**src/rtl/miri_mem_pkg.sv**
```systemverilog
// Shared types and defaults for the main-memory arbiter that sits between
// the iCache, the dCache and the single main-memory port.
package miri_mem_pkg;

    localparam int ADDR_W_DEF    = 32;
    localparam int LINE_W_DEF    = 128;
    localparam int LINE_OFF_BITS = $clog2(LINE_W_DEF / 8);

    typedef enum logic [1:0] {
        IDLE,
        IC_XFER,
        DC_XFER,
        DONE
    } arb_state_t;

    typedef enum logic {
        OWN_IC,
        OWN_DC
    } owner_t;

endpackage

```
**src/rtl/mem_arb_perf_cnt.sv**
```systemverilog
// Saturating event counter used for the arbiter's per-requester stall counts
// (only instantiated when MEM_ARB_PERF_EN is defined).
module mem_arb_perf_cnt #(
    parameter int W = 32
) (
    input  logic         clk,
    input  logic         reset,
    input  logic         inc,
    output logic [W-1:0] count
);

    always_ff @(posedge clk or negedge reset) begin
        if (!reset) begin
            count <= '0;
        end else if (inc && (count != {W{1'b1}})) begin
            count <= count + W'(1);
        end
    end

endmodule

```
**src/rtl/mem_arbiter.sv**
```systemverilog
// Arbiter sharing one main-memory port between iCache fills and dCache fills/writebacks.
// Optional stall counters (ic_wait_cnt, dc_wait_cnt) are built when MEM_ARB_PERF_EN is defined.
module mem_arbiter
    import miri_mem_pkg::*;
#(
    parameter int ADDR_W  = ADDR_W_DEF,
    parameter int LINE_W  = LINE_W_DEF,
    parameter int TIMEOUT = 255
) (
    input  logic              clk,
    input  logic              reset,
    input  logic              ic_req,
    input  logic [ADDR_W-1:0] ic_addr,
    output logic              ic_ready,
    output logic [LINE_W-1:0] ic_rdata,
    input  logic              dc_req,
    input  logic              dc_we,
    input  logic [ADDR_W-1:0] dc_addr,
    input  logic [LINE_W-1:0] dc_wdata,
    output logic              dc_ready,
    output logic [LINE_W-1:0] dc_rdata,
    output logic              mem_req,
    output logic              mem_we,
    output logic [ADDR_W-1:0] mem_addr,
    output logic [LINE_W-1:0] mem_wdata,
    input  logic              mem_ack,
    input  logic [LINE_W-1:0] mem_rdata,
    output logic              mem_err
`ifdef MEM_ARB_PERF_EN
    ,
    output logic [31:0]       ic_wait_cnt,
    output logic [31:0]       dc_wait_cnt
`endif
);

    localparam int OFF_BITS = $clog2(LINE_W / 8);
    localparam int CNT_W    = $clog2(TIMEOUT + 1) + 1;

    arb_state_t        state, state_next;
    owner_t            owner, last_grant, grant_owner;
    logic              bubble;
    logic [CNT_W-1:0]  wait_cnt;
    logic              grant, ack_hit, timeout_hit, in_xfer;
    logic [ADDR_W-1:0] addr_sel;

    assign in_xfer  = (state == IC_XFER) || (state == DC_XFER);
    assign addr_sel = (grant_owner == OWN_DC) ? dc_addr : ic_addr;
    assign mem_req  = in_xfer;
    assign ic_ready = (state == DONE) && (owner == OWN_IC);
    assign dc_ready = (state == DONE) && (owner == OWN_DC);

    always_ff @(posedge clk or negedge reset) begin
        if (!reset) begin
            state <= IDLE;
        end else begin
            state <= state_next;
        end
    end

    always_comb begin
        state_next  = state;
        grant       = 1'b0;
        grant_owner = OWN_IC;
        ack_hit     = 1'b0;
        timeout_hit = 1'b0;
        case (state)
            IDLE: begin
                // The bubble cycle after DONE keeps a still-held req from being regranted at once.
                if (!bubble && (ic_req || dc_req)) begin
                    grant = 1'b1;
                    if (dc_req && (!ic_req || last_grant == OWN_IC)) begin
                        grant_owner = OWN_DC;
                        state_next  = DC_XFER;
                    end else begin
                        grant_owner = OWN_IC;
                        state_next  = IC_XFER;
                    end
                end
            end
            IC_XFER, DC_XFER: begin
                if (mem_ack) begin
                    ack_hit = 1'b1;
                end else if ((TIMEOUT != 0) && (wait_cnt == CNT_W'(TIMEOUT))) begin
                    timeout_hit = 1'b1;
                end
                if (ack_hit || timeout_hit) begin
                    state_next = DONE;
                end
            end
            DONE:    state_next = IDLE;
            default: state_next = IDLE;
        endcase
    end

    always_ff @(posedge clk or negedge reset) begin
        if (!reset) begin
            owner      <= OWN_IC;
            last_grant <= OWN_IC;
            bubble     <= 1'b0;
            wait_cnt   <= '0;
            mem_we     <= 1'b0;
            mem_addr   <= '0;
            mem_wdata  <= '0;
            ic_rdata   <= '0;
            dc_rdata   <= '0;
            mem_err    <= 1'b0;
        end else begin
            bubble   <= (state == DONE);
            wait_cnt <= in_xfer ? wait_cnt + CNT_W'(1) : '0;
            if (grant) begin
                owner      <= grant_owner;
                last_grant <= grant_owner;
                mem_addr   <= {addr_sel[ADDR_W-1:OFF_BITS], {OFF_BITS{1'b0}}};
                mem_we     <= (grant_owner == OWN_DC) && dc_we;
                mem_wdata  <= (grant_owner == OWN_DC) ? dc_wdata : '0;
            end
            // A timed-out transfer returns an all-zero line to its owner.
            if (ack_hit || timeout_hit) begin
                if (owner == OWN_DC) begin
                    dc_rdata <= ack_hit ? mem_rdata : '0;
                end else begin
                    ic_rdata <= ack_hit ? mem_rdata : '0;
                end
            end
            if (timeout_hit) begin
                mem_err <= 1'b1;
            end
        end
    end

`ifdef MEM_ARB_PERF_EN
    mem_arb_perf_cnt #(.W(32)) u_ic_wait (
        .clk   (clk),
        .reset (reset),
        .inc   (ic_req && !ic_ready),
        .count (ic_wait_cnt)
    );

    mem_arb_perf_cnt #(.W(32)) u_dc_wait (
        .clk   (clk),
        .reset (reset),
        .inc   (dc_req && !dc_ready),
        .count (dc_wait_cnt)
    );
`else
    // Stall counters are not built; arbitration is unaffected.
`endif

endmodule
```
**config.mk**
```make
export PLATFORM = asap7
export DESIGN_NAME = mem_arbiter
export DESIGN_NICKNAME = d
export VERILOG_FILES = /design/src/rtl/miri_mem_pkg.sv /design/src/rtl/mem_arb_perf_cnt.sv /design/src/rtl/mem_arbiter.sv
export SDC_FILE = /design/constraint.sdc
export NUM_CORES = 1
export LEC_CHECK = 0
export BUFFER_PORTS_ARGS = -buffer_cell BUFx2_ASAP7_75t_R
export CAP_MARGIN = 15
export CORE_MARGIN = 2
export CORE_UTILIZATION = 40
export CORNER = TC
export DETAILED_ROUTE_END_ITERATION = 6
export PLACE_DENSITY = 0.62
export SYNTH_ARGS = -nofsm -noshare
export SYNTH_HDL_FRONTEND = slang
export SYNTH_SLANG_ARGS = --single-unit
```
**constraint.sdc**
```tcl
# times in ps, capacitances in fF
create_clock -name clk -period 858 [get_ports clk]
set_input_delay 257.4 -clock clk [delete_from_list [all_inputs] [get_ports clk]]
set_output_delay 257.4 -clock clk [all_outputs]
set_load 2 [all_outputs]
```
==> reports/metrics.cfg, run 1 <==
[logic_synthesis]
syn-instance-count = 1786
synth_warnings = 1
synth_xor_area_share_pct = 0.2265
synth_comb_area_leader = compound AO/OA/AOI/OAI gates
synth.avg_cell_area_um2 = 0.1586
synthAdderAreaFrac_pct = 0
yosys.area_share.simple_pct = 9.760
synthesis.area_um2 = 283.2
ys_ff_latch = 427
ys_seq_area_share_pct = 57.15
synth_compound_area_share_pct = 22.56
synth_cell_types = 27

[clocking]
cts_setup_buffers = 0
cts_tree = built
clock-sinks = 427
htreeDepth = 1
cts-root-buf = BUFx8
path_clk_slew_ps = 16
worstSkewPairLatency_ps = 96
ctsResizeCount = 0
cts_buffer_depth = 3
cts_hold_buffers = 0
numCtsBuffers = 24

[routing]
wl_per_cell_um = 2.828
firstDrtPassIters = 5
num_vias = 21270
drc_errors = 0
drt-vias-per-instance = 6.819
drt_iter0_markers = 427
ant_nets = 0
wl_mm = 8.821

[setup_path]
required_ps = 930
setup.worst_path.class = in2reg
worstReg2RegStart = last_grant
worst_setup_path_start_kind = input port
crit_start = ic_req
end_kind = register
cp.arrival_ps = 670
worstPathMaxFanout = 117

[floorplanning]
die_h_um = 30.61
rows = 97
die_w_um = 30.61
dieArea_um2 = 937.0
start_util_pct = 40.79
core_area_um2 = 694.4
io_pins = 747

[global_route]
grt.total_usage_pct = 10.74
grt_pass1_wl_mm = 12.54
first_global_vias = 19530
gr-total-overflow = 0
grt_max_degree = 187

[sta]
fin_tns_setup_ps = 0
maxSlewViolCount = 22
tightestPinTransition_ps = 335.5
finalHoldViolations = 0
fmax_mhz = 1673
setup_viol = 0
min_period_ps = 597.7
rsz0062_at_grt = no
finalCritPeriodShare_pct = 69.67
finalClockSkew_ps = 9.319
max_slew_margin_pct = -4.836

[power]
total_power_mw = 2.995
power_density_mw_per_mm2 = 8208
leakagePower_nw = 224.1
peakVddDrop_uv = 2972

[place]
io_buffers = 734
hpwl_mm = 6.650
routabilityCongestion = 0.5827

[final_layout]
drive_gt1_share_pct = 38.56
final_common_cell = BUFx2
areaGrowthSynthToFinish_pct = 28.84
layout_common_cells = 738 x BUFx2, 427 x DFFASRHQNx1, 427 x TIEHIx1, 421 x INVx1, 258 x NOR2x1
n_antenna_cell = 0
num-nets-final = 3186

[min_path]
hold_path.class = reg2reg
min_from = mem_err

[run]
drv_cap = 0

[outcome]
status = finished with violations
violations = slew limit

-- layout make-up --
cell class | count | area (um2)
Clock buffer | 34 | 8.704
Clock inverter | 8 | 0.6998
Fill cell | 3665 | 329.5
Inverter | 421 | 18.41
Multi-Input combinational cell | 798 | 92.17
Sequential cell | 427 | 161.9
Tap cell | 243 | 7.086
Tie cell | 431 | 18.85
Timing Repair Buffer | 757 | 57.14
-- power breakdown --
group / internal [mW] / switching [mW]
Sequential: 0.962 / 0.176
Combinational: 0.687 / 0.747
Clock: 0.215 / 0.207
Total: 1.86 / 1.13
-- cells in the mapped netlist (all sizes together) --
library cell | instances | share of area (%)
DFFASRHQN | 427 | 57
INV | 421 | 6.5
AO22 | 386 | 19
NOR2 | 258 | 8.0
BUF | 138 | 3.8
NAND2 | 32 | 0.99
AO21 | 31 | 0.96
OA21 | 30 | 1.1
OA211 | 28 | 1.2
AND3 | 7 | 0.22
AND2 | 6 | 0.19
OAI21 | 4 | 0.16
OR4 | 4 | 0.14
OR3 | 3 | 0.093
XNOR2 | 2 | 0.11
XOR2 | 2 | 0.11
AND4 | 1 | 0.036
AO31 | 1 | 0.082
NAND3 | 1 | 0.057
OR2 | 1 | 0.031
OR5 | 1 | 0.041
TIEHI | 1 | 0.015
TIELO | 1 | 0.015
-- routing by layer --
metal	wire length, um	global-route usage (%)	share of wire (%)
M2	2791	21.48	32
M3	3888	20.20	44
M4	1188	5.567	13
M5	952	6.241	11
M6	0	0	0
M7	0	0	0
-- critical path, cell delays in order --
cell and delay, ps:
BUFx2 18, INVx1 88, OA21x2 50, AND4x1 73
BUFx6f 49, AO22x1 49
-- cells by family after synthesis --
kind of cell           after synthesis
other                                2
flip-flops                         427
AO/OA/AOI/OAI                      480
XOR/XNOR                             4
buffers and inverters              559
AND/OR/NAND/NOR                    314
-- final timing paths --
kind	cells past startpoint	endpoint	slack, ps
setup / recovery	6	mem_wdata[83]	260
hold / removal	1	mem_err	57
setup reg to reg	4	mem_wdata[83]	369
hold reg to reg	1	mem_err	57
max in group asynchronous	2	mem_wdata[2]	482
min in group asynchronous	1	ic_rdata[10]	167
-- registers in the layout, indices dropped and copies added, names as in the netlist --
| signal | count |
|---|---|
| ic_rdata | 128 |
| wait_cnt | 9 |
| mem_we | 1 |
| mem_err | 1 |
| state | 2 |
| last_grant | 1 |
| mem_addr | 28 |
| dc_rdata | 128 |
| bubble | 1 |
| mem_wdata | 128 |
-- through the flow --
step / hold WS (ps) / instances / area [um2] / setup slack [ps] / util (%)
2_1_floorplan: 53.68 / 2215 / 302.0 / 420.8 / -
3_3_place_gp: 56.11 / 3075 / 354.7 / 214.0 / 51.07
3_5_place_dp: 56.79 / 3075 / 354.7 / 210.2 / 51.07
4_1_cts: 57.28 / 3117 / 364.1 / 257.6 / 52.43
5_1_grt: 58.48 / 3119 / 364.9 / 249.6 / 52.55
6_report: 57.46 / 3119 / 364.9 / 260.3 / 52.55
Note: power is estimated with default switching activity, not from simulation.
==> run 2: changes to the inputs <==
==> constraint.sdc (replaced) <==
# times in ps, capacitances in fF
create_clock -name clk -period 590 [get_ports clk]
set_input_delay 177 -clock clk [delete_from_list [all_inputs] [get_ports clk]]
set_output_delay 177 -clock clk [all_outputs]
set_load 2 [all_outputs]
==> run 2 against run 1 <==
Against the previous run: the run now ends clean; worst setup slack worse by 170 ps; critical path type is now reg2out; sequential power increased by 45%; clock skew is 1.7 ps higher; non-clock buffer count up 20; via count is essentially flat; highest routed layer unchanged; power grew 47%; die area did not move; final area increased by 0.71%; global-route usage rose by 0.20 points; utilization up 0.37 points; routed wire length up 1.7%.
==> reports/metrics.cfg, run 2 (same netlist as run 1, synthesis figures left out) <==
[outcome]
status = complete, no violations

[setup_path]
cpPeakStageDelay_ps = 89  ; +2 ps
crit_chain = XNOR2x2 > INVx1 > BUFx2
end_kind = output pin
cp_slowest_cell = DFFASRHQNx1
worstPathMaxFanout = 12  ; -90%
worst_setup_path_start_kind = register
crit_start = state[0]
setup.worst_path.class = reg2out
worstReg2RegStart = state[0]
required_ps = 413  ; -517 ps
cp.arrival_ps = 319  ; -351 ps

[global_route]
gr-total-overflow = 0  ; unchanged
first_global_vias = 19647  ; +0.60%
grt_pass1_wl_mm = 12.77  ; +1.8%
grt.total_usage_pct = 10.94  ; +0.20 points
grt_max_degree = 130  ; -30%

[routing]
wl_per_cell_um = 2.855  ; +0.94%
wl_mm = 8.970  ; +1.7%
ant_nets = 0  ; unchanged
m4_length_mm = 1.213  ; +2.1%
drt_iter0_markers = 391  ; -8.4%
wl_m3_mm = 3.899  ; +0.28%
num_vias = 21273  ; +0.014%
highest_layer = M5
firstDrtPassIters = 5  ; unchanged
drt-m2-wl_mm = 2.900  ; +3.9%
drt-vias-per-instance = 6.771  ; -0.72%
drc_errors = 0  ; unchanged

[floorplanning]
die_w_um = 30.61  ; unchanged
core_area_um2 = 694.4  ; unchanged
die_h_um = 30.61  ; unchanged
start_util_pct = 40.79  ; unchanged
rows = 97  ; unchanged
dieArea_um2 = 937.0  ; unchanged
io_pins = 747  ; unchanged

[clocking]
clock-sinks = 427  ; unchanged
htreeDepth = 1  ; unchanged
cts_tree = built
path_clk_slew_ps = 16  ; about the same
cts_buffer_depth = 3  ; unchanged
cts-root-buf = BUFx8
worstSkewPairLatency_ps = 96  ; about the same
cts_hold_buffers = 0  ; unchanged
ctsResizeCount = 0  ; unchanged
numCtsBuffers = 25  ; +4.2%
cts_setup_buffers = 0  ; unchanged

[power]
swShare_pct = 37.73  ; about the same
total_power_mw = 4.408  ; +47%
leakagePower_nw = 228.0  ; +1.8%
power_density_mw_per_mm2 = 11990  ; +46%
p_switching_mw = 1.663  ; +47%
peakVddDrop_uv = 5141  ; +73%
power_frac_comb_pct = 47.8  ; about the same
power.internal_mw = 2.745  ; +47%
clockPowerShare_pct = 14.9  ; +0.8 points
pwr-share-seq_pct = 37.3  ; -0.7 points

[min_path]
min_from = mem_err
hold_path.class = reg2reg

[final_layout]
reg_top3 = dc_rdata (128), ic_rdata (128), mem_wdata (128)
final_common_cell = BUFx2
num-nets-final = 3207  ; +0.66%
layout_common_cells = 734 x BUFx2, 427 x DFFASRHQNx1, 427 x TIEHIx1, 421 x INVx1, 258 x NOR2x1
areaGrowthSynthToFinish_pct = 29.75
n_antenna_cell = 0  ; unchanged
drive_gt1_share_pct = 39.05  ; +0.49 points

[sta]
setup_viol = 0  ; unchanged
max_slew_margin_pct = 7.822  ; +13 points
fin_tns_setup_ps = 0  ; unchanged
maxSlewViolCount = 0  ; -100%
finalHoldViolations = 0  ; unchanged
tightestPinTransition_ps = 295.0  ; -40.50 ps
finalClockSkew_ps = 11.07  ; +1.748 ps
rsz0062_at_grt = no
fmax_mhz = 2018
finalCritPeriodShare_pct = 84.00
min_period_ps = 495.6

[place]
io_buffers = 734  ; unchanged
hpwl_mm = 6.816  ; +2.5%
routabilityCongestion = 0.5912  ; +1.5%

[run]
drv_cap = 0  ; unchanged

[run 2: cell types whose count changed in the layout (fill, tap and decap cells not counted)]
cell	change
INVx6	-1
BUFx6f	+7
INVx3	+1
BUFx3	+15
BUFx2	-4
BUFx10	+2
BUFx8	+3
INVx4	+1
BUFx24	-1
[run 2: layout make-up]
class                      count  area (um2)
tap                          243       7.086
fill                        3694       326.9
clock inverter                 9      0.7436
inverter                     421       18.41
multi-input combinational    798       92.17
timing repair buffer         777       58.83
tie                          431       18.85
clock buffer                  36       9.550
sequential                   427       161.9
[run 2: path summary, 6_finish.rpt]
path	depth (start not counted)	endpoint	slack, ps
max reg2reg	5	dc_rdata[3]	163
max in group asynchronous	3	mem_wdata[33]	283
min reg2reg	1	mem_err	56
min in group asynchronous	1	ic_rdata[10]	77
max	3	mem_req	94
min	1	mem_err	56
[run 2: layer usage]
| layer | track usage, % | vias to the layer above |
|---|---|---|
| M7 | 0 | - |
| M6 | 0 | 0 |
| M5 | 6.275 | 0 |
| M4 | 5.661 | 569 |
| M3 | 20.26 | 1624 |
| M2 | 22.32 | 11589 |
| M1 | - | 7491 |
[run 2: power by group through the flow]
stage / Sequential [mW] / Clock [mW] / Combinational (mW)
floorplan: 1.63 / 0 / 1.43
global placement: 1.66 / 0 / 2.10
detailed placement: 1.66 / 0 / 2.11
CTS: 1.65 / 0.661 / 2.13
global route: 1.67 / 0.684 / 2.22
finish: 1.65 / 0.656 / 2.11
[run 2: worst max-delay path, delay by kind of cell, from the launching register on]
kind | cells | cell delay, ps
flops | 1 | 89
xor+xnor | 1 | 51
buf+inv | 2 | 79
[run 2: through the flow]
step           utilization [%]  cell area (um2)  instances  setup slack, ps  hold WS (ps)
6_report                 52.93            367.5       3142            94.40         56.06
5_1_grt                  52.93            367.5       3142            79.37         57.81
4_1_cts                  52.86            367.1       3141            86.42         56.18
3_5_place_dp             51.38            356.8       3096            142.8         55.29
3_3_place_gp             51.38            356.8       3096            145.3         55.95
2_1_floorplan                -            302.0       2215            233.2         53.68
==> run 3: changes to the inputs <==
==> constraint.sdc (replaced) <==
# times in ps, capacitances in fF
create_clock -name clk -period 500 [get_ports clk]
set_input_delay 150 -clock clk [delete_from_list [all_inputs] [get_ports clk]]
set_output_delay 150 -clock clk [all_outputs]
set_load 2 [all_outputs]
==> run 3 against run 2 <==
Against the previous run: clock skew fell by 1.4 ps; sequential cell count did not move; sequential power rose by 18%; clock power rose by 18%; via count rose by 0.11%; power rose by 18%; combinational power rose by 18%; utilization rose by 0.12 points; critical path depth did not move; non-clock buffer count rose by 2; critical path type unchanged; critical endpoint unchanged.
==> reports/metrics.cfg, run 3 (same netlist as run 1, synthesis figures left out) <==
[final_layout]
utilization_pct = 53.04  ; +0.12 points
drive_gt1_share_pct = 39.09  ; +0.042 points
final_area_um2 = 368.3  ; +0.22%
layout_common_cells = 736 x BUFx2, 427 x DFFASRHQNx1, 427 x TIEHIx1, 421 x INVx1, 258 x NOR2x1
areaGrowthSynthToFinish_pct = 30.04
n_antenna_cell = 0  ; unchanged
final_common_cell = BUFx2
final_cells = 3144  ; +0.064%
reg_top3 = dc_rdata (128), ic_rdata (128), mem_wdata (128)
num-nets-final = 3209  ; +0.062%

[clocking]
cts-root-buf = BUFx8
clock-sinks = 427  ; unchanged
path_clk_slew_ps = 18  ; +2 ps
htreeDepth = 1  ; unchanged
cts_setup_buffers = 0  ; unchanged
ctsResizeCount = 0  ; unchanged
cts_buffer_depth = 3  ; unchanged
cts_tree = built
worstSkewPairLatency_ps = 96  ; about the same
cts_hold_buffers = 0  ; unchanged
numCtsBuffers = 25  ; unchanged

[sta]
timing.final.ws_setup_ps = 36.44  ; -57.96 ps
finalCritPeriodShare_pct = 92.71
maxSlewViolCount = 0  ; unchanged
fmax_mhz = 2157
max_slew_margin_pct = 35.90  ; +28 points
holdWs_ps = 56.55  ; +0.4910 ps
min_period_ps = 463.6
finalHoldViolations = 0  ; unchanged
tightestPinTransition_ps = 205.1  ; -89.86 ps
setup_viol = 0  ; unchanged
fin_tns_setup_ps = 0  ; unchanged
finalClockSkew_ps = 9.705  ; -1.362 ps
rsz0062_at_grt = no

[power]
power_density_mw_per_mm2 = 14130  ; +18%
peakVddDrop_uv = 6408  ; +25%
leakagePower_nw = 229.1  ; +0.48%
total_power_mw = 5.204  ; +18%

[setup_path]
worstPathMaxFanout = 12  ; unchanged
required_ps = 350  ; -63 ps
cp.arrival_ps = 314  ; -5 ps
worst_setup_path_start_kind = register
end_kind = output pin
r2r_setup_slack_ps = 69  ; -94 ps
setup.worst_path.class = reg2out

[run]
drv_cap = 0  ; unchanged

[global_route]
grt.total_usage_pct = 10.93  ; -0.013 points
first_global_vias = 19636  ; -0.056%
grt_pass1_wl_mm = 12.75  ; -0.13%
gr-total-overflow = 0  ; unchanged
grt_max_degree = 95  ; -27%

[place]
io_buffers = 734  ; unchanged
routabilityCongestion = 0.5890  ; -0.37%
placedCellCount = 3099  ; +0.097%
place_ws_ps = 76.71  ; -66.04 ps
place_area_um2 = 357.8  ; +0.29%
hpwl_mm = 6.884  ; +0.99%

[routing]
firstDrtPassIters = 4  ; -1
drt_iter0_markers = 398  ; +1.8%
drc_errors = 0  ; unchanged
wl_per_cell_um = 2.854  ; about the same
wl_mm = 8.974  ; about the same
ant_nets = 0  ; unchanged
num_vias = 21297  ; +0.11%
drt-vias-per-instance = 6.774  ; about the same

[outcome]
status = complete, no violations

[floorplanning]
die_w_um = 30.61  ; unchanged
rows = 97  ; unchanged
start_util_pct = 40.79  ; unchanged
dieArea_um2 = 937.0  ; unchanged
io_pins = 747  ; unchanged
die_h_um = 30.61  ; unchanged
core_area_um2 = 694.4  ; unchanged

[min_path]
hold_path.class = reg2reg

[run 3: cell types whose count changed in the layout (fill, tap and decap cells not counted), sizes merged]
cell	before	now
INV	430	427
CKINVDC	0	1
BUF	813	817
[run 3: path summary, 6_finish.rpt]
check	cells after the start	start	end
setup / recovery	3	state[1]	mem_req
hold / removal	1	mem_err	mem_err
setup reg to reg	5	wait_cnt[0]	ic_rdata[51]
hold reg to reg	1	mem_err	mem_err
max in group asynchronous	2	reset	mem_wdata[75]
min in group asynchronous	1	reset	ic_rdata[127]
[run 3: per-layer routing]
layer	vias up	GRT usage (%)	wire length (um)
M7	-	0	0
M5	2	6.065	941
M2	11663	21.79	2833
M4	554	5.886	1223
M1	7495	-	-
M6	0	0	0
M3	1583	20.62	3976
[run 3: final cells by class]
cell class	count	area, um2
Multi-Input combinational cell	798	92.17
Clock inverter	7	0.8311
Tie cell	431	18.85
Inverter	421	18.41
Clock buffer	38	9.696
Timing Repair Buffer	779	59.41
Fill cell	3690	326.1
Tap cell	243	7.086
Sequential cell	427	161.9
[run 3: power by group]
part / leakage, nW / switching, mW / total, mW / internal, mW
registers: 70.9 / 0.291 / 1.94 / 1.65
logic: 143 / 1.31 / 2.49 / 1.18
clock network: 15.7 / 0.363 / 0.773 / 0.410
total: 229 / 1.96 / 5.20 / 3.24
[run 3: critical path: stages, from the launching register on]
cell and delay, ps:
DFFASRHQNx1 88, XNOR2x2 52, INVx1 39, BUFx2 38
